This design was run with modified .lib files in place of the original ASAP7 PDK's. Gate delays, capacitances and power were changed (see the excerpt below), so these are not the results of the original ASAP7. The PDK's .lef, .gds and wire RC files are unchanged.

File: config.mk
export PLATFORM = asap7
export DESIGN_NAME = window_ctrl_flat
export DESIGN_NICKNAME = d
export VERILOG_FILES = /design/src/rtl/window_ctrl_if.sv /design/src/rtl/window_ctrl.sv /design/src/flat_wrapper.sv
export SDC_FILE = /design/constraint.sdc
export NUM_CORES = 1
export LEC_CHECK = 0
export ABC_CLOCK_PERIOD_IN_PS = 686
export BC_NLDM_LIB_FILES = /design/modified/asap7sc7p5t_AO_RVT_FF_nldm_211120.lib /design/modified/asap7sc7p5t_INVBUF_RVT_FF_nldm_220122.lib /design/modified/asap7sc7p5t_OA_RVT_FF_nldm_211120.lib /design/modified/asap7sc7p5t_SIMPLE_RVT_FF_nldm_211120.lib /design/modified/asap7sc7p5t_SEQ_RVT_FF_nldm_220123.lib
export BUFFER_PORTS_ARGS = -buffer_cell BUFx2_ASAP7_75t_R
export CORE_MARGIN = 1.2
export CORE_UTILIZATION = 58
export CORNER = BC
export CTS_CLUSTER_SIZE = 28
export DETAILED_ROUTE_END_ITERATION = 7
export HOLD_SLACK_MARGIN = 12.0
export PLACE_DENSITY = 0.86
export SLEW_MARGIN = 20
export SYNTH_ARGS = -nofsm -noshare
export SYNTH_HDL_FRONTEND = slang
export SYNTH_SLANG_ARGS = --single-unit
File: constraint.sdc
# times in ps, capacitances in fF
create_clock -name Clk -period 686 [get_ports Clk]
set_input_delay 68.6 -clock Clk [delete_from_list [all_inputs] [get_ports Clk]]
set_output_delay 68.6 -clock Clk [all_outputs]
set_load 2 [all_outputs]
File: src/rtl/window_ctrl_if.sv
// Request/response bundle between the control unit and window_ctrl.
// master = control unit side, slave = window controller side.
interface window_ctrl_if #(
    parameter int unsigned NWINDOWS = 8,
    parameter int unsigned CWP_W    = 5
);
    logic                save_req;
    logic                restore_req;
    logic                trap_entry;
    logic                cwp_we;
    logic [CWP_W-1:0]    cwp_in;
    logic                wim_we;
    logic [NWINDOWS-1:0] wim_in;
    logic [CWP_W-1:0]    cwp;
    logic [NWINDOWS-1:0] wim;
    logic                op_ack;
    logic                trap_ovf;
    logic                trap_unf;
    logic                busy;

    modport master (
        output save_req, restore_req, trap_entry, cwp_we, cwp_in, wim_we, wim_in,
        input  cwp, wim, op_ack, trap_ovf, trap_unf, busy
    );

    modport slave (
        input  save_req, restore_req, trap_entry, cwp_we, cwp_in, wim_we, wim_in,
        output cwp, wim, op_ack, trap_ovf, trap_unf, busy
    );
endinterface

File: src/rtl/window_ctrl.sv
// SPARC register-window controller: owns CWP/WIM, serves SAVE/RESTORE and trap entry.
// Define WINDOW_CTRL_AUTO_SPILL_EN to replace overflow/underflow traps by hardware spill/fill.
module window_ctrl #(
    parameter int unsigned NWINDOWS = 8,
    parameter int unsigned CWP_W    = 5,
    parameter int unsigned ADDR_W   = 32,
    parameter int unsigned DATA_W   = 32
) (
    input  logic              Clk,
    input  logic              RESET_n,
    window_ctrl_if.slave      bus
`ifdef WINDOW_CTRL_AUTO_SPILL_EN
    ,
    input  logic [ADDR_W-1:0] spill_base,
    output logic [CWP_W-1:0]  rf_win,
    output logic [3:0]        rf_reg,
    input  logic [DATA_W-1:0] rf_rd_data,
    output logic              rf_wr_en,
    output logic [DATA_W-1:0] rf_wr_data,
    output logic              mem_req,
    output logic              mem_we,
    output logic [ADDR_W-1:0] mem_addr,
    output logic [DATA_W-1:0] mem_wdata,
    input  logic [DATA_W-1:0] mem_rdata,
    input  logic              mem_ack
`endif
);

    typedef enum logic [2:0] {StIdle, StResp, StSpillRd, StSpillWr, StFillRd, StFillWr} state_e;

    localparam logic [CWP_W-1:0]    LastWin = CWP_W'(NWINDOWS - 1);
    localparam logic [NWINDOWS-1:0] WimRst  = NWINDOWS'(2);

    if (NWINDOWS < 2 || NWINDOWS > 32 || (1 << CWP_W) < NWINDOWS || ADDR_W < 8 || DATA_W == 0)
    begin : g_cfg_err
        $error("window_ctrl: illegal parameter set");
    end

    function automatic logic [CWP_W-1:0] f_dec(input logic [CWP_W-1:0] x);
        return (x == '0) ? LastWin : x - 1'b1;
    endfunction

    function automatic logic [CWP_W-1:0] f_inc(input logic [CWP_W-1:0] x);
        return (x == LastWin) ? '0 : x + 1'b1;
    endfunction

    function automatic logic [NWINDOWS-1:0] f_oh(input logic [CWP_W-1:0] x);
        return NWINDOWS'(1) << x;
    endfunction

    state_e              r_state, w_state_nxt;
    logic [CWP_W-1:0]    r_cwp, w_cwp_nxt, w_new;
    logic [NWINDOWS-1:0] r_wim, w_wim_nxt;
    logic                r_ack, w_ack_nxt, r_ovf, w_ovf_nxt, r_unf, w_unf_nxt;
    logic                w_wr_evt, w_can_req, w_take_save, w_take_rest, w_hit;

`ifdef WINDOW_CTRL_AUTO_SPILL_EN
    logic [CWP_W-1:0]  r_new, w_new_nxt, r_aux, w_aux_nxt, r_rf_win, w_rf_win_nxt;
    logic [3:0]        r_idx, w_idx_nxt;
    logic              r_mem_req, w_mem_req_nxt, r_mem_we, w_mem_we_nxt;
    logic              r_rf_wr_en, w_rf_wr_en_nxt, w_last;
    logic [ADDR_W-1:0] r_mem_addr, w_mem_addr_nxt, w_addr;
    logic [DATA_W-1:0] r_mem_wdata, w_mem_wdata_nxt, r_rf_wr_data, w_rf_wr_data_nxt;
`endif

    always_comb begin
        w_wr_evt    = bus.cwp_we | bus.wim_we;
        // A request still held during the op_ack cycle counts as a fresh one.
        w_can_req   = ((r_state == StIdle) && !w_wr_evt && !bus.trap_entry) ||
                      ((r_state == StResp) && r_ack);
        w_take_save = w_can_req & bus.save_req;
        w_take_rest = w_can_req & ~bus.save_req & bus.restore_req;
        w_new       = w_take_save ? f_dec(r_cwp) : f_inc(r_cwp);
        w_hit       = |(r_wim & f_oh(w_new));

        w_state_nxt = r_state;
        w_cwp_nxt   = r_cwp;
        w_wim_nxt   = r_wim;
        w_ack_nxt   = 1'b0;
        w_ovf_nxt   = 1'b0;
        w_unf_nxt   = 1'b0;
`ifdef WINDOW_CTRL_AUTO_SPILL_EN
        w_new_nxt        = r_new;
        w_aux_nxt        = r_aux;
        w_rf_win_nxt     = r_rf_win;
        w_idx_nxt        = r_idx;
        w_mem_req_nxt    = r_mem_req;
        w_mem_we_nxt     = r_mem_we;
        w_mem_addr_nxt   = r_mem_addr;
        w_mem_wdata_nxt  = r_mem_wdata;
        w_rf_wr_en_nxt   = 1'b0;
        w_rf_wr_data_nxt = r_rf_wr_data;
        w_last           = 1'b0;
        w_addr           = '0;
`endif

        case (r_state)
            StIdle: begin
                if (w_wr_evt) begin
                    if (bus.cwp_we && bus.cwp_in <= LastWin) w_cwp_nxt = bus.cwp_in;
                    if (bus.wim_we) w_wim_nxt = bus.wim_in;
                end else if (bus.trap_entry) begin
                    w_cwp_nxt = f_dec(r_cwp);
                end
            end
            StResp: w_state_nxt = StIdle;
`ifdef WINDOW_CTRL_AUTO_SPILL_EN
            StSpillRd: w_state_nxt = StSpillWr;
            StSpillWr: begin
                // First cycle here has the register-file read data; latch it and request.
                if (!r_mem_req) begin
                    w_mem_req_nxt   = 1'b1;
                    w_mem_we_nxt    = 1'b1;
                    w_mem_wdata_nxt = rf_rd_data;
                end else if (mem_ack) begin
                    w_mem_req_nxt = 1'b0;
                    if (r_idx == 4'hF) begin
                        w_last = 1'b1;
                    end else begin
                        w_idx_nxt   = r_idx + 4'd1;
                        w_state_nxt = StSpillRd;
                    end
                end
            end
            StFillRd: begin
                if (mem_ack) begin
                    w_mem_req_nxt    = 1'b0;
                    w_rf_wr_en_nxt   = 1'b1;
                    w_rf_wr_data_nxt = mem_rdata;
                    w_state_nxt      = StFillWr;
                end
            end
            StFillWr: begin
                if (r_idx == 4'hF) begin
                    w_last = 1'b1;
                end else begin
                    w_idx_nxt     = r_idx + 4'd1;
                    w_mem_req_nxt = 1'b1;
                    w_mem_we_nxt  = 1'b0;
                    w_state_nxt   = StFillRd;
                end
            end
`endif
            default: w_state_nxt = StIdle;
        endcase

`ifdef WINDOW_CTRL_AUTO_SPILL_EN
        if (w_last) begin
            w_wim_nxt   = (r_wim & ~f_oh(r_new)) | f_oh(r_aux);
            w_cwp_nxt   = r_new;
            w_ack_nxt   = 1'b1;
            w_state_nxt = StResp;
        end
`endif

        if (w_take_save || w_take_rest) begin
            w_state_nxt = StResp;
            if (!w_hit) begin
                w_cwp_nxt = w_new;
                w_ack_nxt = 1'b1;
            end else begin
`ifdef WINDOW_CTRL_AUTO_SPILL_EN
                w_new_nxt = w_new;
                w_idx_nxt = 4'd0;
                if (w_take_save) begin
                    w_aux_nxt    = f_dec(w_new);
                    w_rf_win_nxt = f_dec(w_new);
                    w_state_nxt  = StSpillRd;
                end else begin
                    w_aux_nxt     = f_inc(w_new);
                    w_rf_win_nxt  = w_new;
                    w_mem_req_nxt = 1'b1;
                    w_mem_we_nxt  = 1'b0;
                    w_state_nxt   = StFillRd;
                end
`else
                w_ovf_nxt = w_take_save;
                w_unf_nxt = w_take_rest;
`endif
            end
        end

`ifdef WINDOW_CTRL_AUTO_SPILL_EN
        w_addr = spill_base + (ADDR_W'(w_rf_win_nxt) << 6) + (ADDR_W'(w_idx_nxt) << 2);
        if (w_mem_req_nxt && !r_mem_req) w_mem_addr_nxt = w_addr;
`endif
    end

    always_ff @(posedge Clk or negedge RESET_n) begin
        if (!RESET_n) begin
            r_state <= StIdle;
            r_cwp   <= '0;
            r_wim   <= WimRst;
            r_ack   <= 1'b0;
            r_ovf   <= 1'b0;
            r_unf   <= 1'b0;
`ifdef WINDOW_CTRL_AUTO_SPILL_EN
            r_new        <= '0;
            r_aux        <= '0;
            r_rf_win     <= '0;
            r_idx        <= '0;
            r_mem_req    <= 1'b0;
            r_mem_we     <= 1'b0;
            r_mem_addr   <= '0;
            r_mem_wdata  <= '0;
            r_rf_wr_en   <= 1'b0;
            r_rf_wr_data <= '0;
`endif
        end else begin
            r_state <= w_state_nxt;
            r_cwp   <= w_cwp_nxt;
            r_wim   <= w_wim_nxt;
            r_ack   <= w_ack_nxt;
            r_ovf   <= w_ovf_nxt;
            r_unf   <= w_unf_nxt;
`ifdef WINDOW_CTRL_AUTO_SPILL_EN
            r_new        <= w_new_nxt;
            r_aux        <= w_aux_nxt;
            r_rf_win     <= w_rf_win_nxt;
            r_idx        <= w_idx_nxt;
            r_mem_req    <= w_mem_req_nxt;
            r_mem_we     <= w_mem_we_nxt;
            r_mem_addr   <= w_mem_addr_nxt;
            r_mem_wdata  <= w_mem_wdata_nxt;
            r_rf_wr_en   <= w_rf_wr_en_nxt;
            r_rf_wr_data <= w_rf_wr_data_nxt;
`endif
        end
    end

    assign bus.cwp      = r_cwp;
    assign bus.wim      = r_wim;
    assign bus.op_ack   = r_ack;
    assign bus.trap_ovf = r_ovf;
    assign bus.trap_unf = r_unf;
    assign bus.busy     = (r_state != StIdle);

`ifdef WINDOW_CTRL_AUTO_SPILL_EN
    assign rf_win     = r_rf_win;
    assign rf_reg     = r_idx;
    assign rf_wr_en   = r_rf_wr_en;
    assign rf_wr_data = r_rf_wr_data;
    assign mem_req    = r_mem_req;
    assign mem_we     = r_mem_we;
    assign mem_addr   = r_mem_addr;
    assign mem_wdata  = r_mem_wdata;
`endif

endmodule

File: src/flat_wrapper.sv
// flat-port wrapper written by rule: the top's interface ports become plain ports
module window_ctrl_flat 
#(
    parameter int unsigned NWINDOWS = 8,
    parameter int unsigned CWP_W    = 5,
    parameter int unsigned ADDR_W   = 32,
    parameter int unsigned DATA_W   = 32
)
  (Clk, RESET_n, bus_save_req, bus_restore_req, bus_trap_entry, bus_cwp_we, bus_cwp_in, bus_wim_we, bus_wim_in, bus_cwp, bus_wim, bus_op_ack, bus_trap_ovf, bus_trap_unf, bus_busy);
  window_ctrl_if #(.NWINDOWS(NWINDOWS), .CWP_W(CWP_W)) bus_i ();
  input  logic Clk;
  input  logic RESET_n;
  input wire logic [$bits(bus_i.save_req)-1:0] bus_save_req;
  input wire logic [$bits(bus_i.restore_req)-1:0] bus_restore_req;
  input wire logic [$bits(bus_i.trap_entry)-1:0] bus_trap_entry;
  input wire logic [$bits(bus_i.cwp_we)-1:0] bus_cwp_we;
  input wire logic [$bits(bus_i.cwp_in)-1:0] bus_cwp_in;
  input wire logic [$bits(bus_i.wim_we)-1:0] bus_wim_we;
  input wire logic [$bits(bus_i.wim_in)-1:0] bus_wim_in;
  output wire logic [$bits(bus_i.cwp)-1:0] bus_cwp;
  output wire logic [$bits(bus_i.wim)-1:0] bus_wim;
  output wire logic [$bits(bus_i.op_ack)-1:0] bus_op_ack;
  output wire logic [$bits(bus_i.trap_ovf)-1:0] bus_trap_ovf;
  output wire logic [$bits(bus_i.trap_unf)-1:0] bus_trap_unf;
  output wire logic [$bits(bus_i.busy)-1:0] bus_busy;
  assign bus_i.save_req = bus_save_req;
  assign bus_i.restore_req = bus_restore_req;
  assign bus_i.trap_entry = bus_trap_entry;
  assign bus_i.cwp_we = bus_cwp_we;
  assign bus_i.cwp_in = bus_cwp_in;
  assign bus_i.wim_we = bus_wim_we;
  assign bus_i.wim_in = bus_wim_in;
  assign bus_cwp = bus_i.cwp;
  assign bus_wim = bus_i.wim;
  assign bus_op_ack = bus_i.op_ack;
  assign bus_trap_ovf = bus_i.trap_ovf;
  assign bus_trap_unf = bus_i.trap_unf;
  assign bus_busy = bus_i.busy;
  window_ctrl #(.NWINDOWS(NWINDOWS), .CWP_W(CWP_W), .ADDR_W(ADDR_W), .DATA_W(DATA_W)) u_core (.Clk(Clk), .RESET_n(RESET_n), .bus(bus_i));
endmodule
File: asap7_excerpts/config.mk
# Excerpt of asap7/config.mk
# The design's config.mk overrides what is set with ?=.
export DONT_USE_CELLS          = *x1p*_ASAP7* *xp*_ASAP7*
export DONT_USE_CELLS          += SDF* ICG*
export IO_PLACER_H             ?= M4
export IO_PLACER_V             ?= M5
export PLACE_DENSITY ?= 0.60
export MIN_ROUTING_LAYER       ?= M2
export MIN_CLK_ROUTING_LAYER   ?= M4
export MAX_ROUTING_LAYER       ?= M7
File: asap7_excerpts/tech.lef
# Excerpt of asap7/lef/asap7_tech_1x_201209.lef
LAYER M1
  TYPE ROUTING ;
  DIRECTION VERTICAL ;
  PITCH 0.036 ;
  WIDTH 0.018 ;
END M1
LAYER M2
  TYPE ROUTING ;
  DIRECTION HORIZONTAL ;
  WIDTH 0.018 ;
  PITCH 0.045 0.036 ;
END M2
LAYER M3
  TYPE ROUTING ;
  DIRECTION VERTICAL ;
  PITCH 0.036 ;
  WIDTH 0.018 ;
END M3
LAYER M4
  TYPE ROUTING ;
  DIRECTION HORIZONTAL ;
  PITCH 0.048 ;
  WIDTH 0.024 ;
END M4
LAYER M5
  TYPE ROUTING ;
  DIRECTION VERTICAL ;
  PITCH 0.048 ;
  WIDTH 0.024 ;
END M5
LAYER M6
  TYPE ROUTING ;
  DIRECTION HORIZONTAL ;
  PITCH 0.064 ;
  WIDTH 0.032 ;
END M6
LAYER M7
  TYPE ROUTING ;
  DIRECTION VERTICAL ;
  PITCH 0.064 ;
  WIDTH 0.032 ;
  TYPE ROUTING ;
  DIRECTION VERTICAL ;
END M7
# Excerpt of asap7/lef/asap7sc7p5t_28_R_1x_220121a.lef
SITE asap7sc7p5t
  CLASS CORE ;
  SIZE 0.054 BY 0.270 ;
END asap7sc7p5t
File: asap7_excerpts/setRC.tcl
# Excerpt of asap7/setRC.tcl
# Resistance in kohm and capacitance in fF, per um of wire. Final timing uses extracted values instead.
set_layer_rc -layer M2 -resistance 4.62311E-02 -capacitance 1.84542E-01
set_layer_rc -layer M3 -resistance 3.63251E-02 -capacitance 1.53955E-01
set_layer_rc -layer M4 -resistance 2.03083E-02 -capacitance 1.89434E-01
set_layer_rc -layer M5 -resistance 1.93005E-02 -capacitance 1.71593E-01
set_layer_rc -layer M6 -resistance 1.18619E-02 -capacitance 1.76146E-01
set_layer_rc -layer M7 -resistance 1.25311E-02 -capacitance 1.47030E-01
set_wire_rc -signal -resistance 3.23151E-02 -capacitance 1.73323E-01
set_wire_rc -clock -resistance 5.13971E-02 -capacitance 1.44549E-01
File: asap7_excerpts/modified/cells.lib
/* modified .lib (not the original values) */
/* An excerpt, not the whole library; the values are the modified ones that the flow read. Cells:
   for some kinds of gate, the type with the most instances after synthesis (run 1). It also covers
   part of the worst setup path after layout (run 1). Delay tables are given for some arcs of that
   path, cut to the rows and columns near its slews and loads. Where several tables fit an arc's
   edges, the slowest sets its delay; tables that set no delay on this path are left out. The other
   tables are samples, cut to their first index points. Units and nominal conditions, the same in
   each file, are given once. Other cells, attributes and tables are omitted. */
/* /design/modified/asap7sc7p5t_AO_RVT_FF_nldm_211120.lib (modified) */
library (asap7sc7p5t_AO_RVT_FF_nldm_211120) {
  delay_model : table_lookup;
  capacitive_load_unit (1,ff);
  leakage_power_unit : "1pW";
  time_unit : "1ps";
  voltage_unit : "1V";
  nom_voltage : 0.77;
  lu_table_template (delay_template_7x7_x1) {
    variable_1 : input_net_transition;
    variable_2 : total_output_net_capacitance;
  }
  power_lut_template (power_template_7x7_x1) {
    variable_1 : input_transition_time;
    variable_2 : total_output_net_capacitance;
  }
  cell (AO21x1_ASAP7_75t_R) {
    area : 0.08748;
    leakage_power () {
      value : 85.2957;
    }
    pin (Y) {
      direction : output;
      function : "(A1 * A2) + (B)";
      max_capacitance : 46.08;
      internal_power () {
        related_pin : "B";
        when : "(!A1 * !A2)";
        rise_power (power_template_7x7_x1) {
          index_1 ("5, 10");
          index_2 ("0.72, 1.44, 2.88");
          values ( \
            "0.0834572, 0.0873834, 0.0907883", \
            "0.0794499, 0.0826807, 0.0862049" \
          );
        }
      }
    }
    pin (A1) {
      direction : input;
      capacitance : 0.824611;
      rise_capacitance : 0.824611;
      fall_capacitance : 0.813424;
    }
    pin (A2) {
      direction : input;
      capacitance : 0.84345;
      rise_capacitance : 0.84345;
      fall_capacitance : 0.843221;
    }
    pin (B) {
      direction : input;
      capacitance : 0.843836;
      rise_capacitance : 0.833668;
      fall_capacitance : 0.843836;
    }
  }
  cell (AO22x2_ASAP7_75t_R) {
    area : 0.1458;
    pin (Y) {
      direction : output;
      function : "(A1 * A2) + (B1 * B2)";
      max_capacitance : 92.16;
      timing () {
        related_pin : "B1";
        timing_sense : positive_unate;
        timing_type : combinational;
        when : "(!A1 * A2 * B2)";
        cell_rise (delay_template_7x7_x1) {
          index_1 ("20, 40, 80");
          index_2 ("1.44, 2.88, 5.76");
          values ( \
            "18.683, 21.3612, 25.8974", \
            "21.3091, 24.0602, 28.7009", \
            "25.1461, 27.9765, 32.6959" \
          );
        }
      }
    }
    pin (A1) {
      direction : input;
      capacitance : 0.761696;
      rise_capacitance : 0.761696;
      fall_capacitance : 0.761222;
    }
    pin (A2) {
      direction : input;
      capacitance : 0.827849;
      rise_capacitance : 0.817958;
      fall_capacitance : 0.827849;
    }
    pin (B1) {
      direction : input;
      capacitance : 0.810477;
      rise_capacitance : 0.810477;
      fall_capacitance : 0.800443;
    }
    pin (B2) {
      direction : input;
      capacitance : 0.862859;
      rise_capacitance : 0.862859;
      fall_capacitance : 0.862811;
    }
  }
  cell (AOI211x1_ASAP7_75t_R) {
    area : 0.17496;
    pin (Y) {
      direction : output;
      function : "(!A1 * !B * !C) + (!A2 * !B * !C)";
      max_capacitance : 46.08;
      timing () {
        related_pin : "A2";
        timing_sense : negative_unate;
        timing_type : combinational;
        cell_fall (delay_template_7x7_x1) {
          index_1 ("5, 10");
          index_2 ("1.44, 2.88");
          values ( \
            "14.7692, 20.7231", \
            "16.1942, 22.0926" \
          );
        }
      }
      timing () {
        related_pin : "C";
        timing_sense : negative_unate;
        timing_type : combinational;
        when : "(!A1 * A2 * !B)";
        cell_rise (delay_template_7x7_x1) {
          index_1 ("10, 20, 40");
          index_2 ("5.76, 11.52, 23.04, 46.08");
          values ( \
            "29.6116, 51.5969, 95.4483, 183.074", \
            "32.4746, 54.5212, 98.2766, 185.95", \
            "38.598, 60.591, 104.227, 191.646" \
          );
        }
      }
    }
    pin (A1) {
      direction : input;
      capacitance : 1.21797;
      rise_capacitance : 1.20644;
      fall_capacitance : 1.21797;
    }
    pin (A2) {
      direction : input;
      capacitance : 1.32601;
      rise_capacitance : 1.30498;
      fall_capacitance : 1.32601;
    }
    pin (B) {
      direction : input;
      capacitance : 1.29685;
      rise_capacitance : 1.27515;
      fall_capacitance : 1.29685;
    }
    pin (C) {
      direction : input;
      capacitance : 1.40937;
      rise_capacitance : 1.40937;
      fall_capacitance : 1.40718;
    }
  }
  cell (AOI21x1_ASAP7_75t_R) {
    area : 0.11664;
    pin (Y) {
      direction : output;
      function : "(!A1 * !B) + (!A2 * !B)";
      max_capacitance : 23.04;
      timing () {
        related_pin : "B";
        timing_sense : negative_unate;
        timing_type : combinational;
        when : "(A1 * !A2)";
        cell_rise (delay_template_7x7_x1) {
          index_1 ("40, 80");
          index_2 ("0.36, 0.72, 1.44, 2.88");
          values ( \
            "13.0718, 14.7991, 17.9991, 23.3273", \
            "16.9529, 19.2193, 23.2577, 30.2124" \
          );
        }
      }
    }
    pin (A1) {
      direction : input;
      capacitance : 1.64892;
      rise_capacitance : 1.62696;
      fall_capacitance : 1.64892;
    }
    pin (A2) {
      direction : input;
      capacitance : 1.44939;
      rise_capacitance : 1.44816;
      fall_capacitance : 1.44939;
    }
    pin (B) {
      direction : input;
      capacitance : 1.65135;
      rise_capacitance : 1.65135;
      fall_capacitance : 1.64804;
    }
  }
  cell (AOI221x1_ASAP7_75t_R) {
    area : 0.20412;
    pin (Y) {
      direction : output;
      function : "(!A1 * !B1 * !C) + (!A1 * !B2 * !C) + (!A2 * !B1 * !C) + (!A2 * !B2 * !C)";
      max_capacitance : 46.08;
      timing () {
        related_pin : "C";
        timing_sense : negative_unate;
        timing_type : combinational;
        when : "(A1 * !A2 * B1 * !B2)";
        cell_fall (delay_template_7x7_x1) {
          index_1 ("40, 80, 160");
          index_2 ("0.72, 1.44, 2.88");
          values ( \
            "15.4118, 19.6401, 26.496", \
            "20.252, 25.6761, 34.5837", \
            "27.0145, 33.9199, 45.2713" \
          );
        }
      }
    }
    pin (A1) {
      direction : input;
      capacitance : 1.29763;
      rise_capacitance : 1.27494;
      fall_capacitance : 1.29763;
    }
    pin (A2) {
      direction : input;
      capacitance : 1.23651;
      rise_capacitance : 1.22324;
      fall_capacitance : 1.23651;
    }
    pin (B1) {
      direction : input;
      capacitance : 1.30082;
      rise_capacitance : 1.28008;
      fall_capacitance : 1.30082;
    }
    pin (B2) {
      direction : input;
      capacitance : 1.24647;
      rise_capacitance : 1.23417;
      fall_capacitance : 1.24647;
    }
    pin (C) {
      direction : input;
      capacitance : 1.26794;
      rise_capacitance : 1.26794;
      fall_capacitance : 1.26638;
    }
  }
}
/* /design/modified/asap7sc7p5t_INVBUF_RVT_FF_nldm_220122.lib (modified) */
library (asap7sc7p5t_INVBUF_RVT_FF_nldm_211120) {
  lu_table_template (delay_template_7x7_x1) {
    variable_1 : input_net_transition;
    variable_2 : total_output_net_capacitance;
  }
  cell (BUFx2_ASAP7_75t_R) {
    area : 0.0729;
    leakage_power () {
      value : 88.7182;
    }
    pin (Y) {
      direction : output;
      function : "A";
      max_capacitance : 92.16;
      timing () {
        related_pin : "A";
        timing_sense : positive_unate;
        timing_type : combinational;
        cell_rise (delay_template_7x7_x1) {
          index_1 ("5, 10, 20");
          index_2 ("1.44, 2.88");
          values ( \
            "7.95646, 9.3904", \
            "8.9125, 10.3428", \
            "10.6068, 12.0281" \
          );
        }
      }
    }
    pin (A) {
      direction : input;
      capacitance : 0.623205;
      rise_capacitance : 0.623205;
      fall_capacitance : 0.622842;
    }
  }
  cell (INVx1_ASAP7_75t_R) {
    area : 0.04374;
    leakage_power () {
      value : 42.7272;
    }
    pin (Y) {
      direction : output;
      function : "!A";
      max_capacitance : 46.08;
      timing () {
        related_pin : "A";
        timing_sense : negative_unate;
        timing_type : combinational;
        cell_rise (delay_template_7x7_x1) {
          index_1 ("5, 10, 20");
          index_2 ("0.72, 1.44");
          values ( \
            "3.91253, 5.40021", \
            "5.02593, 6.66703", \
            "6.60162, 8.7815" \
          );
        }
      }
    }
    pin (A) {
      direction : input;
      capacitance : 0.635856;
      rise_capacitance : 0.635821;
      fall_capacitance : 0.635856;
    }
  }
}
/* /design/modified/asap7sc7p5t_OA_RVT_FF_nldm_211120.lib (modified) */
library (asap7sc7p5t_OA_RVT_FF_nldm_211120) {
  lu_table_template (delay_template_7x7_x1) {
    variable_1 : input_net_transition;
    variable_2 : total_output_net_capacitance;
  }
  cell (OA21x2_ASAP7_75t_R) {
    area : 0.10206;
    leakage_power () {
      value : 259.281;
    }
    pin (Y) {
      direction : output;
      function : "(A1 * B) + (A2 * B)";
      max_capacitance : 92.16;
    }
    pin (A1) {
      direction : input;
      capacitance : 0.618357;
      rise_capacitance : 0.61012;
      fall_capacitance : 0.618357;
    }
    pin (A2) {
      direction : input;
      capacitance : 0.64849;
      rise_capacitance : 0.64849;
      fall_capacitance : 0.648421;
    }
    pin (B) {
      direction : input;
      capacitance : 0.636321;
      rise_capacitance : 0.636321;
      fall_capacitance : 0.629252;
    }
  }
  cell (OA31x2_ASAP7_75t_R) {
    area : 0.2187;
    pin (Y) {
      direction : output;
      function : "(A1 * B1) + (A2 * B1) + (A3 * B1)";
      max_capacitance : 92.16;
      timing () {
        related_pin : "B1";
        timing_sense : positive_unate;
        timing_type : combinational;
        when : "(A1 * !A2 * !A3)";
        cell_fall (delay_template_7x7_x1) {
          index_1 ("40, 80, 160");
          index_2 ("5.76, 11.52, 23.04");
          values ( \
            "30.0461, 36.2072, 47.2469", \
            "37.6975, 44.1228, 55.3107", \
            "48.6928, 55.5364, 66.984" \
          );
        }
      }
    }
    pin (A1) {
      direction : input;
      capacitance : 0.976859;
      rise_capacitance : 0.958731;
      fall_capacitance : 0.976859;
    }
    pin (A2) {
      direction : input;
      capacitance : 0.981166;
      rise_capacitance : 0.965254;
      fall_capacitance : 0.981166;
    }
    pin (A3) {
      direction : input;
      capacitance : 1.15869;
      rise_capacitance : 1.15869;
      fall_capacitance : 1.1571;
    }
    pin (B1) {
      direction : input;
      capacitance : 0.556164;
      rise_capacitance : 0.556164;
      fall_capacitance : 0.54864;
    }
  }
}
/* /design/modified/asap7sc7p5t_SIMPLE_RVT_FF_nldm_211120.lib (modified) */
library (asap7sc7p5t_SIMPLE_RVT_FF_nldm_250407) {
  lu_table_template (delay_template_7x7) {
    variable_1 : input_net_transition;
    variable_2 : total_output_net_capacitance;
  }
  power_lut_template (power_template_7x7) {
    variable_1 : input_transition_time;
    variable_2 : total_output_net_capacitance;
  }
  cell (AND3x1_ASAP7_75t_R) {
    area : 0.08748;
    cell_leakage_power : 104.461;
    leakage_power () {
      value : 104.461;
    }
    pin (Y) {
      direction : output;
      function : "(A * B * C)";
      max_capacitance : 46.08;
      timing () {
        related_pin : "A";
        timing_sense : positive_unate;
        timing_type : combinational;
        cell_rise (delay_template_7x7) {
          index_1 ("5, 10");
          index_2 ("0.72, 1.44, 2.88");
          values ( \
            "13.1482, 15.2851, 18.934", \
            "14.1964, 16.3214, 19.9647" \
          );
        }
      }
      internal_power () {
        related_pin : "C";
        rise_power (power_template_7x7) {
          index_1 ("5, 10, 20");
          index_2 ("0.72, 1.44");
          values ( \
            "0.235381, 0.241773", \
            "0.228441, 0.234764", \
            "0.222001, 0.226138" \
          );
        }
      }
    }
    pin (A) {
      direction : input;
      capacitance : 0.679455;
      rise_capacitance : 0.678519;
      fall_capacitance : 0.679455;
    }
    pin (B) {
      direction : input;
      capacitance : 0.636945;
      rise_capacitance : 0.636945;
      fall_capacitance : 0.625327;
    }
    pin (C) {
      direction : input;
      capacitance : 0.671234;
      rise_capacitance : 0.671234;
      fall_capacitance : 0.658817;
    }
  }
  cell (NAND2x1_ASAP7_75t_R) {
    area : 0.08748;
    cell_leakage_power : 154.078;
    leakage_power () {
      value : 154.078;
    }
    pin (Y) {
      direction : output;
      function : "(!A) + (!B)";
      max_capacitance : 46.08;
      timing () {
        related_pin : "A";
        timing_sense : negative_unate;
        timing_type : combinational;
        cell_rise (delay_template_7x7) {
          index_1 ("5, 10, 20");
          index_2 ("0.72, 1.44");
          values ( \
            "6.82435, 8.58634", \
            "8.2667, 10.0392", \
            "10.819, 12.928" \
          );
        }
      }
    }
    pin (A) {
      direction : input;
      capacitance : 1.45662;
      rise_capacitance : 1.45662;
      fall_capacitance : 1.41117;
    }
    pin (B) {
      direction : input;
      capacitance : 1.45874;
      rise_capacitance : 1.45657;
      fall_capacitance : 1.45874;
    }
  }
  cell (NOR2x1_ASAP7_75t_R) {
    area : 0.08748;
    cell_leakage_power : 48.1665;
    leakage_power () {
      value : 48.1665;
    }
    pin (Y) {
      direction : output;
      function : "(!A * !B)";
      max_capacitance : 46.08;
      timing () {
        related_pin : "A";
        timing_sense : negative_unate;
        timing_type : combinational;
        cell_rise (delay_template_7x7) {
          index_1 ("5, 10");
          index_2 ("0.72, 1.44");
          values ( \
            "4.87375, 6.23068", \
            "5.74918, 7.14942" \
          );
        }
      }
    }
    pin (A) {
      direction : input;
      capacitance : 1.48164;
      rise_capacitance : 1.43174;
      fall_capacitance : 1.48164;
    }
    pin (B) {
      direction : input;
      capacitance : 1.5017;
      rise_capacitance : 1.5017;
      fall_capacitance : 1.49903;
    }
  }
  cell (OR2x2_ASAP7_75t_R) {
    area : 0.08748;
    cell_leakage_power : 145.247;
    leakage_power () {
      value : 145.247;
    }
    pin (Y) {
      direction : output;
      function : "(A) + (B)";
      max_capacitance : 92.16;
      timing () {
        related_pin : "A";
        timing_sense : positive_unate;
        timing_type : combinational;
        cell_rise (delay_template_7x7) {
          index_1 ("5, 10, 20");
          index_2 ("1.44, 2.88, 5.76");
          values ( \
            "12.8553, 14.9751, 18.712", \
            "14.26, 16.3742, 20.1181", \
            "16.9073, 19.0215, 22.7554" \
          );
        }
      }
    }
    pin (A) {
      direction : input;
      capacitance : 0.620049;
      rise_capacitance : 0.606432;
      fall_capacitance : 0.620049;
    }
    pin (B) {
      direction : input;
      capacitance : 0.617805;
      rise_capacitance : 0.617805;
      fall_capacitance : 0.617189;
    }
  }
  cell (TIEHIx1_ASAP7_75t_R) {
    area : 0.04374;
    cell_leakage_power : 1.43564;
    leakage_power () {
      value : 1.43564;
    }
    pin (H) {
      direction : output;
      function : "1";
    }
  }
  cell (XNOR2x2_ASAP7_75t_R) {
    area : 0.16038;
    cell_leakage_power : 301.012;
    leakage_power () {
      value : 301.012;
    }
    pin (Y) {
      direction : output;
      function : "(A * B) + (!A * !B)";
      max_capacitance : 92.16;
      timing () {
        related_pin : "A";
        timing_sense : non_unate;
        timing_type : combinational;
        cell_rise (delay_template_7x7) {
          index_1 ("5, 10");
          index_2 ("1.44, 2.88");
          values ( \
            "10.9897, 12.1914", \
            "11.6021, 12.8067" \
          );
        }
      }
    }
    pin (A) {
      direction : input;
      capacitance : 1.41773;
      rise_capacitance : 1.40934;
      fall_capacitance : 1.41773;
    }
    pin (B) {
      direction : input;
      capacitance : 1.32879;
      rise_capacitance : 1.32879;
      fall_capacitance : 1.20286;
    }
  }
}
/* /design/modified/asap7sc7p5t_SEQ_RVT_FF_nldm_220123.lib (modified) */
library (asap7sc7p5t_SEQ_RVT_FF_nldm_220123) {
  lu_table_template (delay_template_7x7) {
    variable_1 : input_net_transition;
    variable_2 : total_output_net_capacitance;
  }
  power_lut_template (passive_power_template_7x1) {
    variable_1 : input_transition_time;
  }
  cell (DFFASRHQNx1_ASAP7_75t_R) {
    area : 0.37908;
    leakage_power () {
      value : 196.391;
    }
    pin (QN) {
      direction : output;
      function : "IQN";
      max_capacitance : 46.08;
      timing () {
        related_pin : "CLK";
        timing_sense : non_unate;
        timing_type : rising_edge;
        cell_fall (delay_template_7x7) {
          index_1 ("10, 20");
          index_2 ("5.76, 11.52, 23.04");
          values ( \
            "49.8154, 63.1757, 87.0053", \
            "52.2278, 65.5858, 89.4108" \
          );
        }
      }
    }
    pin (CLK) {
      direction : input;
      capacitance : 0.674224;
      rise_capacitance : 0.674224;
      fall_capacitance : 0.673964;
      internal_power () {
        when : "(!D * !RESETN * !SETN * !QN)";
        rise_power (passive_power_template_7x1) {
          index_1 ("5, 10");
          values ( \
            "0.237495, 0.234059" \
          );
        }
      }
    }
    pin (D) {
      direction : input;
      capacitance : 0.835395;
      rise_capacitance : 0.835395;
      fall_capacitance : 0.831485;
    }
    pin (RESETN) {
      direction : input;
      capacitance : 1.0759;
      rise_capacitance : 1.0759;
      fall_capacitance : 1.07241;
    }
    pin (SETN) {
      direction : input;
      capacitance : 1.56038;
      rise_capacitance : 1.55723;
      fall_capacitance : 1.56038;
    }
    ff (IQN,IQNN) {
      clear : "!SETN";
      clocked_on : "CLK";
      next_state : "!D";
      preset : "!RESETN";
    }
  }
}
The following results are with the modified .lib, not the original.
* Yosys cells after proc, flatten, opt, wreduce, memory -nomap -nowiden
Index checks and enable logic that the tools add are counted.
Word-level totals: register bits 19, output and inout bits 17, input bits 20, word-level logic and storage cells 49
Operators by class: shift operators 1, reductions and logical operators 13, order comparisons 1, equality and inequality tests 3, bitwise logic cells 6, add/subtract/negate cells 2, muxes and demuxes 17
Operators with widths (count):
- $mux W5 | 9
- $and A8 B8 Y8 | 1
- $reduce_or A8 Y1 | 1
- $shl A1 B5 Y8 const A | 1
- $mux W1 | 6
- $mux W3 | 2
- $add A5 B1 Y5 const B | 1
- $eq A5 B3 Y1 const B | 1
- $le A5 B3 Y1 const B | 1
- $logic_not A5 Y1 | 1
- $sub A5 B1 Y5 const B | 1
- $logic_and A1 B1 Y1 | 4
- $and A1 B1 Y1 | 3
- $eq A3 B1 Y1 const B | 1
- $logic_not A3 Y1 | 1
- $reduce_and A3 Y1 | 1
- $reduce_bool A3 Y1 | 1
- $logic_not A1 Y1 | 2
- $logic_or A1 B1 Y1 | 2
- $ne A2 B2 Y1 const B | 1
- $not A1 Y1 | 1
- $or A1 B1 Y1 | 1

* Longest topological paths before layout
Gate-level depths: netlist (run 1).
depth in word-level cells 12, mapped depth 10

* Worst setup path before layout (run 1)
Ideal clock, no wire load.
path kind input port to flip-flop, from in bus_trap_entry, to reg u_core.r_cwp[1], in the netlist u_core.bus.cwp[1], path slack 433.7 ps, arrival 239.0 ps, cell stages on the path 9, cell sequence OA31x2 -> AOI211x1 -> AO22x2 -> AOI211x1 -> AND2x2 -> AOI211x1 -> BUFx6f -> AO32x1 -> AOI211x1
On the way: longest elaborated chain between the ends 10, elaborated cells between the ends (all ways) 16, those cells by class shift (1); mux (6); bitwise (4); reduce/logical (5)
Ends and longest elaborated chain:
- start, declared | line flat_wrapper.sv:15 | input wire logic [$bits(bus_i.trap_entry)-1:0] bus_trap_entry;
- $logic_not A1 Y1 | line window_ctrl.sv:69 | w_can_req = ((r_state == StIdle) && !w_wr_evt && !bus.trap_entry) ||
- $logic_and A1 B1 Y1 | line window_ctrl.sv:69
- $logic_or A1 B1 Y1 | line window_ctrl.sv:69
- $and A1 B1 Y1 | line window_ctrl.sv:71 | w_take_save = w_can_req & bus.save_req;
- $mux W5 | line window_ctrl.sv:73 | w_new = w_take_save ? f_dec(r_cwp) : f_inc(r_cwp);
- $shl A1 B5 Y8 | line window_ctrl.sv:48 | return NWINDOWS'(1) << x;
- $and A8 B8 Y8 | line window_ctrl.sv:74 | w_hit = |(r_wim & f_oh(w_new));
- $reduce_or A8 Y1 | line window_ctrl.sv:74
- $mux W5 | line window_ctrl.sv:158 | if (!w_hit) begin
- $mux W5 * | line window_ctrl.sv:156 | if (w_take_save || w_take_rest) begin
- end signal, assigned | line window_ctrl.sv:211 | r_cwp <= w_cwp_nxt;
- end, declared | line window_ctrl.sv:52 | logic [CWP_W-1:0] r_cwp, w_cwp_nxt, w_new;
Mark *: on every way between the ends. The rest lies on a longest branch, timed or not. A chain may end at the register's enable or synchronous reset.

* Final worst setup path (run 1)
from reg u_core.r_state[0], to reg u_core.r_cwp[0], in the netlist u_core.bus.cwp[0]
On the way: longest elaborated chain between the ends 11, elaborated cells between the ends (all ways) 17, those cells by class eq/ne (1); shift (1); mux (4); bitwise (4); reduce/logical (7)
Ends and longest elaborated chain:
- start, declared | line window_ctrl.sv:51 | state_e r_state, w_state_nxt;
- start signal, assigned | line window_ctrl.sv:191 | r_state <= StIdle;
- start signal, assigned | line window_ctrl.sv:210 | r_state <= w_state_nxt;
- $logic_not A3 Y1 | line window_ctrl.sv:69, window_ctrl.sv:97
- $logic_and A1 B1 Y1 (2 in series) | line window_ctrl.sv:69
- $logic_or A1 B1 Y1 | line window_ctrl.sv:69
- $and A1 B1 Y1 | line window_ctrl.sv:71
- $mux W5 | line window_ctrl.sv:73
- $shl A1 B5 Y8 | line window_ctrl.sv:48
- $and A8 B8 Y8 | line window_ctrl.sv:74
- $reduce_or A8 Y1 | line window_ctrl.sv:74
- $mux W5 | line window_ctrl.sv:158
- $mux W5 * | line window_ctrl.sv:156
Marks and branches as above.

* Cells and area after synthesis (run 1), for the excerpt's cell types
Cells by type:
- INVx1 | count 20, total area 0.875 sq um
- DFFASRHQNx1 | count 17, total area 6.444 sq um
- AO21x1 | count 16, total area 1.400 sq um
- AND3x1 | count 15, total area 1.312 sq um
- OA21x2 | count 9, total area 0.919 sq um
- BUFx2 | count 8, total area 0.583 sq um
- NOR2x1 | count 7, total area 0.612 sq um
- XNOR2x2 | count 6, total area 0.962 sq um
- OR2x2 | count 5, total area 0.437 sq um
- AOI211x1 | count 4, total area 0.700 sq um
- AOI21x1 | count 2, total area 0.233 sq um
- NAND2x1 | count 2, total area 0.175 sq um
- OA31x2 | count 1, total area 0.219 sq um
- AOI221x1 | count 1, total area 0.204 sq um
- AO22x2 | count 1, total area 0.146 sq um
- TIEHIx1 | count 1, total area 0.044 sq um
- other types (15) | count 31, total area 3.747 sq um
- total | count 146, total area 19.012 sq um

* Worst setup path after layout (run 1), arc by arc
With extracted wires. A load is pins plus wire; the timer also models wire resistance, so a delay can differ from the table's value at that load.
Launch: path kind flip-flop to flip-flop, clock arrival at the launching flip-flop 21.8 ps
Arcs:
- DFFASRHQNx1 | pins CLK->QN, edges rise->fall, input wire delay 0.0 ps, slew at the input 18.1 ps, load 15.11 fF, arc delay 72.0 ps
- OA31x2 | pins B1->Y, edges fall->fall, input wire delay 0.8 ps, slew at the input 75.9 ps, load 6.14 fF, arc delay 37.0 ps
- AOI211x1 | pins C->Y, edges fall->rise, input wire delay 0.7 ps, slew at the input 19.2 ps, load 5.84 fF, arc delay 32.3 ps
- AO22x2 | pins B1->Y, edges rise->rise, input wire delay 0.4 ps, slew at the input 59.6 ps, load 1.32 fF, arc delay 23.0 ps
- AOI211x1 | pins A2->Y, edges rise->fall, input wire delay 0.0 ps, slew at the input 9.5 ps, load 2.75 fF, arc delay 21.4 ps
- OA211x2 | pins B->Y, edges fall->fall, input wire delay 0.1 ps, slew at the input 42.3 ps, load 2.64 fF, arc delay 31.7 ps
- AOI211x1 | pins C->Y, edges fall->rise, input wire delay 0.3 ps, slew at the input 11.4 ps, load 12.44 fF, arc delay 55.0 ps
- AOI221x1 | pins C->Y, edges rise->fall, input wire delay 1.1 ps, slew at the input 117.5 ps, load 1.83 fF, arc delay 32.2 ps
- AOI21x1 | pins B->Y, edges fall->rise, input wire delay 0.2 ps, slew at the input 40.8 ps, load 1.00 fF, arc delay 16.1 ps
At the end point: arrival 346.4 ps, data required time 696.8 ps, path slack 350.4 ps

The following results are with the modified .lib, not the original.
==> results of run 1 <==
## registers in the layout, indices dropped and copies added, names as in the netlist
register and cells:
u_core.bus.cwp 5, u_core.bus.op_ack 1, u_core.bus.trap_ovf 1, u_core.bus.trap_unf 1
u_core.bus.wim 8, u_core.r_state 1
## metrics by stage
stage	total power [mW]	hold slack (ps)	instances	setup slack (ps)	utilization
after CTS	0.214	44.5	232	356	0.749
after floorplan	0.175	46.4	162	434	-
after global routing	0.224	46.1	232	336	0.749
after global placement	0.192	44.5	228	361	0.739
after detailed placement	0.194	44.5	228	357	0.739
final	0.215	44.6	232	350	0.749
## worst reg2reg max path: stages (launching register included)
cell,delay [ps]
DFFASRHQNx1,72
OA31x2,38
AOI211x1,33
AO22x2,23
AOI211x1,21
OA211x2,32
AOI211x1,55
AOI221x1,33
AOI21x1,16
## placed cells by master, fill, tap and decap left out, types with 5 or more instances in the layout
cell          n
XNOR2x2       6
TIEHIx1      17
INVx1        20
OA21x2        9
DFFASRHQNx1  17
NOR2x1        7
OR2x2         5
BUFx2        39
AO21x1       16
AND3x1       15
## cell families (layout without fill, tap and decap cells)
kind of cell	Yosys count	after routing
DFF	17	17
other	1	17
and+or+nand+nor	40	40
xor gates and xnor gates	6	6
buffers and inverters	32	62
AOI/OAI and AO/OA	50	50
## layer usage
metal | global-route usage | share of wire
M6 | 0 | 0
M2 | 0.163 | 0.33
M3 | 0.156 | 0.50
M4 | 0.0185 | 0.12
M5 | 0.0315 | 0.052
M7 | 0 | 0
## final cells by class
type / instances / area (µm²) / share of cell area
sequential: 17 / 6.44 / 0.281
tie: 17 / 0.744 / 0.0324
clock buffer: 3 / 0.219 / 0.00954
tap: 40 / 1.17 / 0.0509
clock inverter: 1 / 0.0729 / 0.00318
timing repair buffer: 36 / 2.62 / 0.115
multi-input combinational: 96 / 10.6 / 0.464
inverter: 22 / 1.01 / 0.0439
## power breakdown
part           internal [mW]  total (mW)  leakage (nW)  switching (mW)
logic                 0.0546       0.132          13.1          0.0769
registers             0.0328      0.0630          1.97          0.0302
clock network        0.00512      0.0204         0.197          0.0153
total                 0.0925       0.215          15.2           0.122
## worst min path at each step
stage / start / cells past startpoint / slack [ps] / endpoint
after floorplan: RESET_n / 0 / 46 / u_core.bus.wim[1]$_DFFE_PN1P_
after global placement: u_core.bus.wim[5]$_DFFE_PN0P_ / 2 / 44 / u_core.bus.wim[5]$_DFFE_PN0P_
after detailed placement: u_core.bus.wim[3]$_DFFE_PN0P_ / 2 / 45 / u_core.bus.wim[3]$_DFFE_PN0P_
after CTS: u_core.bus.wim[3]$_DFFE_PN0P_ / 2 / 45 / u_core.bus.wim[3]$_DFFE_PN0P_
after global routing: u_core.bus.wim[3]$_DFFE_PN0P_ / 2 / 46 / u_core.bus.wim[3]$_DFFE_PN0P_
final: u_core.bus.wim[3]$_DFFE_PN0P_ / 2 / 45 / u_core.bus.wim[3]$_DFFE_PN0P_
==> results.sh, run 1 <==
export IMPL_outcome="completed"
export IMPL_grt_pass1_vias=1415
export IMPL_tightest_slew_ps=131
export IMPL_synth_cell_types=31
export IMPL_ys_flop_type="DFFASRHQNx1"
export IMPL_setup_worst_path_end="u_core.bus.cwp[0]$_DFF_PN0_"
export IMPL_critPathLaunch="u_core.r_state[0]$_DFFE_PN0P_"
export IMPL_route_m3_wl_um=201
export IMPL_max_slew_margin_rel=0.590
export IMPL_yosysMostFrequentCell="INVx1"
export IMPL_tns_ps=0
export IMPL_path_class="reg -> reg"
export IMPL_cts_buffer_depth=2
export IMPL_crit_chain="OA31x2 > AOI211x1 > AO22x2 > AOI211x1 > OA211x2 > AOI211x1 > AOI221x1 > AOI21x1"
export IMPL_maxCapViolCount=0
export IMPL_r2r_start="u_core.r_state[0]$_DFFE_PN0P_"
export IMPL_synth_compound_area_share=0.314
export IMPL_die_h_um=8.13
export IMPL_drv_slew=0
export IMPL_fin_skew_ps=2.27
export IMPL_synthAdderAreaFrac=0
export IMPL_arrival_ps=346
export IMPL_grt_overflow=0
export IMPL_period_share=0.489
export IMPL_layout_nets=213
export IMPL_start_kind="flop"
export IMPL_dieArea_um2=66.0
export IMPL_hold_buffers=0
export IMPL_period_minus_slack_ps=336
export IMPL_critPathCaptureType="flop"
export IMPL_yosysTopAreaCellShare=0.339
export IMPL_port_buffers=36
export IMPL_synth_common_cells="20 x INVx1, 17 x DFFASRHQNx1, 16 x AO21x1"
export IMPL_place_area_um2=22.6
export IMPL_vias=1535
export IMPL_grt_first_pass_wirelength_um=660
export IMPL_die_w_um=8.13
export IMPL_synth_xor_area_share=0.0506
export IMPL_wl_m2_um=132
export IMPL_cts_made_buffers=3
export IMPL_dr_wl_m4_um=48
export IMPL_htreeDepth=1
export IMPL_post_cts_setup_buffers=0
export IMPL_ys_seq_area_frac=0.339
export IMPL_p_leak_nw=15.2
export IMPL_min_path_type="reg -> reg"
export IMPL_cpLargestDelayFamily="compound AO/OA/AOI/OAI gates"
export IMPL_rrSetupSlack_ps=350
export IMPL_clock_latency_ps=22
export IMPL_via_per_inst=6.62
export IMPL_syn_area_um2=19.0
export IMPL_cts_root_buf="BUFx2"
export IMPL_fmax_mhz=2980
export IMPL_peakVddDrop_v=0.00607
export IMPL_path_depth=8
export IMPL_grt_max_degree=21
export IMPL_ys_warn_count=1
export IMPL_synth_comb_area_leader="compound AO/OA/AOI/OAI gates"
export IMPL_syn_inst=146
export IMPL_start_util=0.621
export IMPL_crit_buf_inv=0
export IMPL_rsz0062_at_grt="no"
export IMPL_syn_to_final_growth_pct=20.6
export IMPL_coreArea_um2=30.6
export IMPL_synth_area_leaders="DFFASRHQNx1 34%, AO21x1 7.4%, AND3x1 6.9%"
export IMPL_cts_tree="done"
export IMPL_synth_top_cell_by_area="DFFASRHQNx1"
export IMPL_worstPathMaxFanout=15
export IMPL_reg2reg_depth=8
export IMPL_io_pins=37
export IMPL_powerDensity_mw_per_mm2=9380
export IMPL_routed_wl_um=403
export IMPL_drt_pass1_iter_count=2
export IMPL_crit_top_cell="AOI211x1"
export IMPL_n_antenna_cell=0
export IMPL_clk_pin_slew_ps=18
export IMPL_drc_errors=0
export IMPL_ys_seq_elements=17
export IMPL_fin_area_um2=22.9
export IMPL_gr_usage_all_layers=0.0757
export IMPL_wl_per_cell_um=1.74
export IMPL_fp_row_count=20
export IMPL_layout_drive_gt1_share=0.385
export IMPL_timing_rr_end="u_core.bus.cwp[0]$_DFF_PN0_"
export IMPL_drt_iter0_drc=33
export IMPL_setup_viol=0
export IMPL_place_hpwl_um=326
export IMPL_syn_area_per_cell_um2=0.130
export IMPL_cp_slowest_cell="DFFASRHQNx1"
export IMPL_gp_congestion=0.519
export IMPL_hold_viol_final=0
export IMPL_nFillCells=159
export IMPL_required_ps=697
export IMPL_synthArstFlopShare=1.00
export IMPL_max_stage_delay_ps=72
export IMPL_cts_resized=0
export IMPL_ant_nets=0
export IMPL_synthSimpleGateAreaFrac=0.196
export IMPL_clock_sinks=17
Power figures use the tool's default switching activity.
==> inputs of run 2 (changes only) <==
ABC_CLOCK_PERIOD_IN_PS = 320   (was 686)
CORE_UTILIZATION = 54   (was 58)
PLACE_DENSITY = 0.81   (was 0.86)
clock period = 320 ps   (was 686 ps; I/O delays follow)
The following results are with the modified .lib, not the original.
==> run 2 against run 1 <==
Clock-buffer cell count did not move. Hold slack got worse by 30 ps. Global-route usage rose by 0.11 points. Maximum frequency rose by 26%. Worst setup slack got worse by 300 ps. First-iteration DRC count rose by 70%. Critical path depth rose by 1. Utilization fell by 5.0 points. Largest cell class unchanged. Highest routed layer unchanged.
==> results.sh, run 2 (synthesized netlist as in run 1, its figures left out) <==
export IMPL_hp_start="bus_restore_req"
export IMPL_start_util=0.570
export IMPL_worstPathMaxFanout=14
export IMPL_cts_root_buf="BUFx2"
export IMPL_post_cts_setup_buffers=0
export IMPL_clk_pin_slew_ps=19
export IMPL_fin_area_um2=23.3
export IMPL_die_h_um=8.33
export IMPL_layout_drive_gt1_share=0.398
export IMPL_p_sw_frac=0.570
export IMPL_rrSetupSlack_ps=53
export IMPL_htreeDepth=1
export IMPL_timing_hold_ws_ps=14.8
export IMPL_coreArea_um2=33.4
export IMPL_largest_register_ffs=8
export IMPL_start_kind="flop"
export IMPL_fmax_mhz=3740
export IMPL_cpLargestDelayFamily="compound AO/OA/AOI/OAI gates"
export IMPL_clock_sinks=17
export IMPL_hold_viol_final=0
export IMPL_finish_utilization=0.699
export IMPL_period_share=0.836
export IMPL_crit_buf_inv=2
export IMPL_seq_power_share=0.264
export IMPL_cts_buffer_depth=2
export IMPL_drt_pass1_iter_count=4
export IMPL_route_m3_wl_um=213
export IMPL_p_leak_nw=15.5
export IMPL_fp_row_count=21
export IMPL_p_sw_uw=267
export IMPL_r2r_start="u_core.r_state[0]$_DFFE_PN0P_"
export IMPL_grt_overflow=0
export IMPL_fin_ws_ps=52.6
export IMPL_io_pins=37
export IMPL_internal_power_uw=201
export IMPL_layout_nets=217
export IMPL_max_stage_delay_ps=38
export IMPL_ant_nets=0
export IMPL_place_area_um2=22.9
export IMPL_syn_to_final_growth_pct=22.6
export IMPL_layout_commonest_cell="BUFx2"
export IMPL_crit_top_cell="AOI211x1"
export IMPL_routed_wl_um=419
export IMPL_gp_congestion=0.488
export IMPL_drc_errors=0
export IMPL_path_class="reg -> reg"
export IMPL_grt_max_degree=18
export IMPL_vias=1583
export IMPL_pwr_share_clk=0.096
export IMPL_fin_skew_ps=2.18
export IMPL_grt_first_pass_wirelength_um=686
export IMPL_peakVddDrop_v=0.00949
export IMPL_period_minus_slack_ps=267
export IMPL_dieArea_um2=69.4
export IMPL_combinationalPowerShare=0.639
export IMPL_clock_latency_ps=22
export IMPL_n_antenna_cell=0
export IMPL_gr_usage_all_layers=0.0768
export IMPL_instances_no_fill=238
export IMPL_outcome="completed"
export IMPL_layout_common_cells="40 x BUFx2, 20 x INVx1, 17 x DFFASRHQNx1, 17 x TIEHIx1, 16 x AO21x1"
export IMPL_tightest_slew_ps=86.6
export IMPL_wl_per_cell_um=1.76
export IMPL_dr_wl_m4_um=42
export IMPL_reg2reg_depth=9
export IMPL_hold_end="u_core.bus.trap_unf$_DFF_PN0_"
export IMPL_min_path_type="in -> reg"
export IMPL_required_ps=330
export IMPL_drv_slew=0
export IMPL_cp_slowest_cell="DFFASRHQNx1"
export IMPL_wl_m2_um=141
export IMPL_via_per_inst=6.65
export IMPL_fin_total_pwr_uw=468
export IMPL_timing_rr_end="u_core.bus.cwp[1]$_DFF_PN0_"
export IMPL_cts_tree="done"
export IMPL_powerDensity_mw_per_mm2=20100
export IMPL_nFillCells=186
export IMPL_pre_cts_ws_ps=59.3
export IMPL_place_hpwl_um=338
export IMPL_setup_viol=0
export IMPL_min_path_cells=2
export IMPL_grt_pass1_vias=1537
export IMPL_maxCapViolCount=0
export IMPL_rsz0062_at_grt="no"
export IMPL_cts_made_buffers=3
export IMPL_port_buffers=36
export IMPL_tns_ps=0
export IMPL_arrival_ps=277
export IMPL_drt_iter0_drc=56
export IMPL_crit_chain="BUFx3 > INVx3 > AOI211x1 > AO22x2 > AOI211x1 > AND2x2 > AOI211x1 > AO32x1 > AOI211x1"
export IMPL_max_slew_margin_rel=0.729
export IMPL_place_inst=233
export IMPL_critPathCaptureType="flop"
export IMPL_die_w_um=8.33
==> run 2: layout make-up <==
cell class,count,area (µm²),area share
timing repair buffer,40,2.96,0.127
tie,17,0.744,0.0319
clock inverter,1,0.0729,0.00313
inverter,22,1.01,0.0432
tap,42,1.22,0.0525
sequential,17,6.44,0.276
multi-input combinational,96,10.6,0.457
clock buffer,3,0.219,0.00938
==> run 2: timing repair <==
action / CTS / global route
hold buffers: 0 / 1
resized for setup: 0 / 0
endpoints found under the hold margin: 0 / 4
==> run 2: layer usage <==
metal  part of all wire  vias up  GRT usage
M1                    -      588          -
M2                 0.34      867      0.156
M3                 0.51      102      0.167
M4                 0.10       26     0.0246
M5                0.053        0     0.0268
M6                    0        0          0
M7                    0        -          0
==> run 2: worst max path at each step <==
| stage | cells past startpoint | start | end | slack [ps] |
|---|---|---|---|---|
| floorplan | 10 | u_core.r_state[0]$_DFFE_PN0P_ | u_core.bus.cwp[0]$_DFF_PN0_ | 90 |
| global placement | 9 | bus_wim_we | u_core.bus.cwp[0]$_DFF_PN0_ | 64 |
| detailed placement | 9 | u_core.r_state[0]$_DFFE_PN0P_ | u_core.bus.cwp[1]$_DFF_PN0_ | 59 |
| CTS | 9 | u_core.r_state[0]$_DFFE_PN0P_ | u_core.bus.cwp[1]$_DFF_PN0_ | 56 |
| global route | 9 | u_core.r_state[0]$_DFFE_PN0P_ | u_core.bus.cwp[1]$_DFF_PN0_ | 41 |
| finish | 9 | u_core.r_state[0]$_DFFE_PN0P_ | u_core.bus.cwp[1]$_DFF_PN0_ | 53 |
==> run 2: power groups by stage <==
stage / Combinational (mW) / Clock, mW / Sequential, mW
after floorplan: 0.292 / 0 / 0.0834
after global placement: 0.294 / 0 / 0.123
after detailed placement: 0.298 / 0 / 0.124
after CTS: 0.299 / 0.0452 / 0.123
after global routing: 0.315 / 0.0476 / 0.126
final: 0.299 / 0.0451 / 0.124
==> run 2: worst reg2reg max path: cells and delay by family (launching register included) <==
| family | cells | stage delay [ps] |
|---|---|---|
| simple gates | 1 | 18 |
| flops | 1 | 38 |
| compound gates | 6 | 172 |
| buf+inv | 2 | 27 |
==> inputs of run 3 (changes only) <==
ABC_AREA = 1   (was default)
ABC_CLOCK_PERIOD_IN_PS = 230   (was 320)
CORE_UTILIZATION = 49   (was 54)
PLACE_DENSITY = 0.77   (was 0.81)
clock period = 230 ps   (was 320 ps; I/O delays follow)
The following results are with the modified .lib, not the original.
==> run 3 against run 2 <==
Worst setup slack got worse by 41 ps. Utilization shrank 1.6 points. Power grew 52%. Global-route usage down 0.95 points. Critical path type unchanged. Maximum frequency rose by 23%. Register-to-register slack got worse by 41 ps. Die area increased by 12%. Clock skew increased by 1.4 ps. Highest routed layer unchanged. Via count increased by 0.88%.
==> results.sh, run 3 <==
export IMPL_path_class="reg -> reg"
export IMPL_start_util=0.511
export IMPL_seq_power_share=0.160
export IMPL_port_buffers=36
export IMPL_coreArea_um2=39.6
export IMPL_ant_nets=0
export IMPL_maxCapViolCount=0
export IMPL_synth_comb_area_leader="simple AND/OR/NAND/NOR gates"
export IMPL_cts_tree="done"
export IMPL_pre_cts_ws_ps=3.49
export IMPL_period_share=0.949
export IMPL_drt_iter0_drc=30
export IMPL_die_h_um=8.83
export IMPL_reg2reg_depth=15
export IMPL_drt_pass1_iter_count=2
export IMPL_max_slew_margin_rel=0.792
export IMPL_period_minus_slack_ps=218
export IMPL_ys_warn_count=1
export IMPL_syn_area_per_cell_um2=0.121
export IMPL_synth_area_leaders="DFFASRHQNx1 32%, OAI21x1 13%, INVx1 8.6%"
export IMPL_ys_flop_type="DFFASRHQNx1"
export IMPL_via_per_inst=5.51
export IMPL_dieArea_um2=77.9
export IMPL_ys_seq_elements=17
export IMPL_min_path_type="in -> reg"
export IMPL_io_pins=37
export IMPL_start_kind="flop"
export IMPL_place_hpwl_um=312
export IMPL_grt_first_pass_wirelength_um=668
export IMPL_synth_xor_area_share=0.0317
export IMPL_syn_inst=167
export IMPL_routed_wl_um=405
export IMPL_internal_power_uw=274
export IMPL_fmax_mhz=4580
export IMPL_rsz0062_at_grt="no"
export IMPL_p_sw_uw=440
export IMPL_crit_top_cell="NOR2x1"
export IMPL_fin_ws_ps=11.8
export IMPL_n_antenna_cell=0
export IMPL_critPathCaptureType="flop"
export IMPL_crit_chain="BUFx3 > NOR2x1 > INVx2 > OAI21x1 > NAND2x2 > XOR2x2 > BUFx3 > NOR3x1 > NOR2x1 > INVx2 > OAI21x1 > NAND2x2 > OAI21x1 > NOR2x1 > NOR2x1"
export IMPL_clock_latency_ps=24
export IMPL_largest_register_ffs=8
export IMPL_fin_skew_ps=3.57
export IMPL_cts_resized=0
export IMPL_outcome="completed"
export IMPL_cts_root_buf="BUFx2"
export IMPL_layout_commonest_cell="BUFx2"
export IMPL_synth_compound_area_share=0.206
export IMPL_grt_pass1_vias=1481
export IMPL_clk_pin_slew_ps=22
export IMPL_synth_cell_types=26
export IMPL_layout_common_cells="52 x BUFx2, 40 x INVx1, 22 x OAI21x1"
export IMPL_synthSimpleGateAreaFrac=0.324
export IMPL_synthAdderAreaFrac=0
export IMPL_combinationalPowerShare=0.744
export IMPL_htreeDepth=1
export IMPL_grt_overflow=0
export IMPL_drv_slew=0
export IMPL_setup_viol=0
export IMPL_yosysTopAreaCellShare=0.318
export IMPL_required_ps=241
export IMPL_powerDensity_mw_per_mm2=26400
export IMPL_synth_common_cells="40 x INVx1, 22 x OAI21x1, 17 x DFFASRHQNx1, 17 x NOR2x1, 15 x NAND2x1"
export IMPL_worstPathMaxFanout=10
export IMPL_gr_usage_all_layers=0.0673
export IMPL_synthArstFlopShare=1.00
export IMPL_syn_to_final_growth_pct=33.4
export IMPL_cts_made_buffers=3
export IMPL_cts_buffer_depth=2
export IMPL_layout_nets=265
export IMPL_tightest_slew_ps=66.7
export IMPL_p_leak_nw=18.4
export IMPL_min_path_cells=4
export IMPL_grt_max_degree=17
export IMPL_tns_ps=0
export IMPL_synth_top_cell_by_area="DFFASRHQNx1"
export IMPL_max_stage_delay_ps=36
export IMPL_place_inst=266
export IMPL_p_sw_frac=0.617
export IMPL_drc_errors=0
export IMPL_layout_drive_gt1_share=0.357
export IMPL_wl_per_cell_um=1.40
export IMPL_fp_row_count=23
export IMPL_instances_no_fill=290
export IMPL_arrival_ps=229
export IMPL_syn_area_um2=20.2
export IMPL_peakVddDrop_v=0.00975
export IMPL_yosysMostFrequentCell="INVx1"
export IMPL_vias=1597
export IMPL_hold_viol_final=0
export IMPL_finish_utilization=0.682
export IMPL_gp_congestion=0.517
export IMPL_ys_seq_area_frac=0.318
export IMPL_pwr_share_clk=0.096
export IMPL_cp_slowest_cell="DFFASRHQNx1"
export IMPL_die_w_um=8.83
export IMPL_clock_sinks=17
-- run 3: path summary, 6_finish.rpt --
check                      slack (ps)                           from                            end
setup / recovery                   12  u_core.r_state[0]$_DFFE_PN0P_    u_core.bus.cwp[2]$_DFF_PN0_
hold / removal                     13                  bus_wim_in[2]  u_core.bus.wim[2]$_DFFE_PN0P_
setup reg to reg                   12  u_core.r_state[0]$_DFFE_PN0P_    u_core.bus.cwp[2]$_DFF_PN0_
hold reg to reg                    38  u_core.bus.wim[6]$_DFFE_PN0P_  u_core.bus.wim[6]$_DFFE_PN0P_
max in group asynchronous         191                        RESET_n  u_core.bus.wim[7]$_DFFE_PN0P_
min in group asynchronous          14                        RESET_n  u_core.bus.wim[1]$_DFFE_PN1P_
-- run 3: logic make-up after synthesis --
logic type	after synthesis
AO/OA/AOI/OAI	36
XOR/XNOR	4
buffers and inverters	48
flip-flops	17
other	1
AND/OR/NAND/NOR	61
-- run 3: worst max-delay path: cells and delay by family (launching register included) --
kind	cells	cell delay (ps)
flip-flops	1	36
XOR/XNOR	1	17
AND/OR/NAND/NOR	7	76
buffers and inverters	4	30
AO/OA/AOI/OAI	3	44
-- run 3: what timing repair did --
item | in CTS | in global routing
setup buffers | 2 | 5
endpoints found under the setup margin | 2 | 6
hold buffers | 13 | 0
hold endpoints to repair | 25 | 0
pin swaps | 0 | 2
-- run 3: per-layer routing --
layer | GRT usage | up-vias | wire length (µm)
M7 | 0 | - | 0
M6 | 0 | 0 | 0
M5 | 0.0215 | 0 | 11
M4 | 0.0291 | 13 | 50
M3 | 0.133 | 89 | 197
M2 | 0.144 | 838 | 146
M1 | - | 657 | -
-- run 3: through the flow --
stage	power (mW)	hold WS (ps)	cell area, µm²
5_1_grt	0.747	12.2	27.0
6_report	0.713	12.5	27.0
3_5_place_dp	0.605	26.1	25.0
4_1_cts	0.687	13.3	26.4
3_3_place_gp	0.605	26.1	25.0
2_1_floorplan	0.526	0.819	20.9
-- run 3: final cells by class --
| type | instances | area, µm² |
|---|---|---|
| clock inverters | 1 | 0.117 |
| flip-flops and latches | 17 | 6.44 |
| multi-input cells | 101 | 11.4 |
| repair buffers | 62 | 4.83 |
| tie cells | 17 | 0.744 |
| inverters | 43 | 1.94 |
| clock buffers | 3 | 0.219 |
| fillers | 223 | 12.6 |
| well taps | 46 | 1.34 |
-- run 3: power by group through the flow --
| stage | Sequential [mW] | Clock [mW] | Combinational [mW] |
|---|---|---|---|
| 5_1_grt | 0.116 | 0.0730 | 0.558 |
| 2_1_floorplan | 0.115 | 0 | 0.411 |
| 3_5_place_dp | 0.127 | 0 | 0.478 |
| 4_1_cts | 0.118 | 0.0693 | 0.499 |
| 6_report | 0.114 | 0.0684 | 0.531 |
| 3_3_place_gp | 0.127 | 0 | 0.478 |
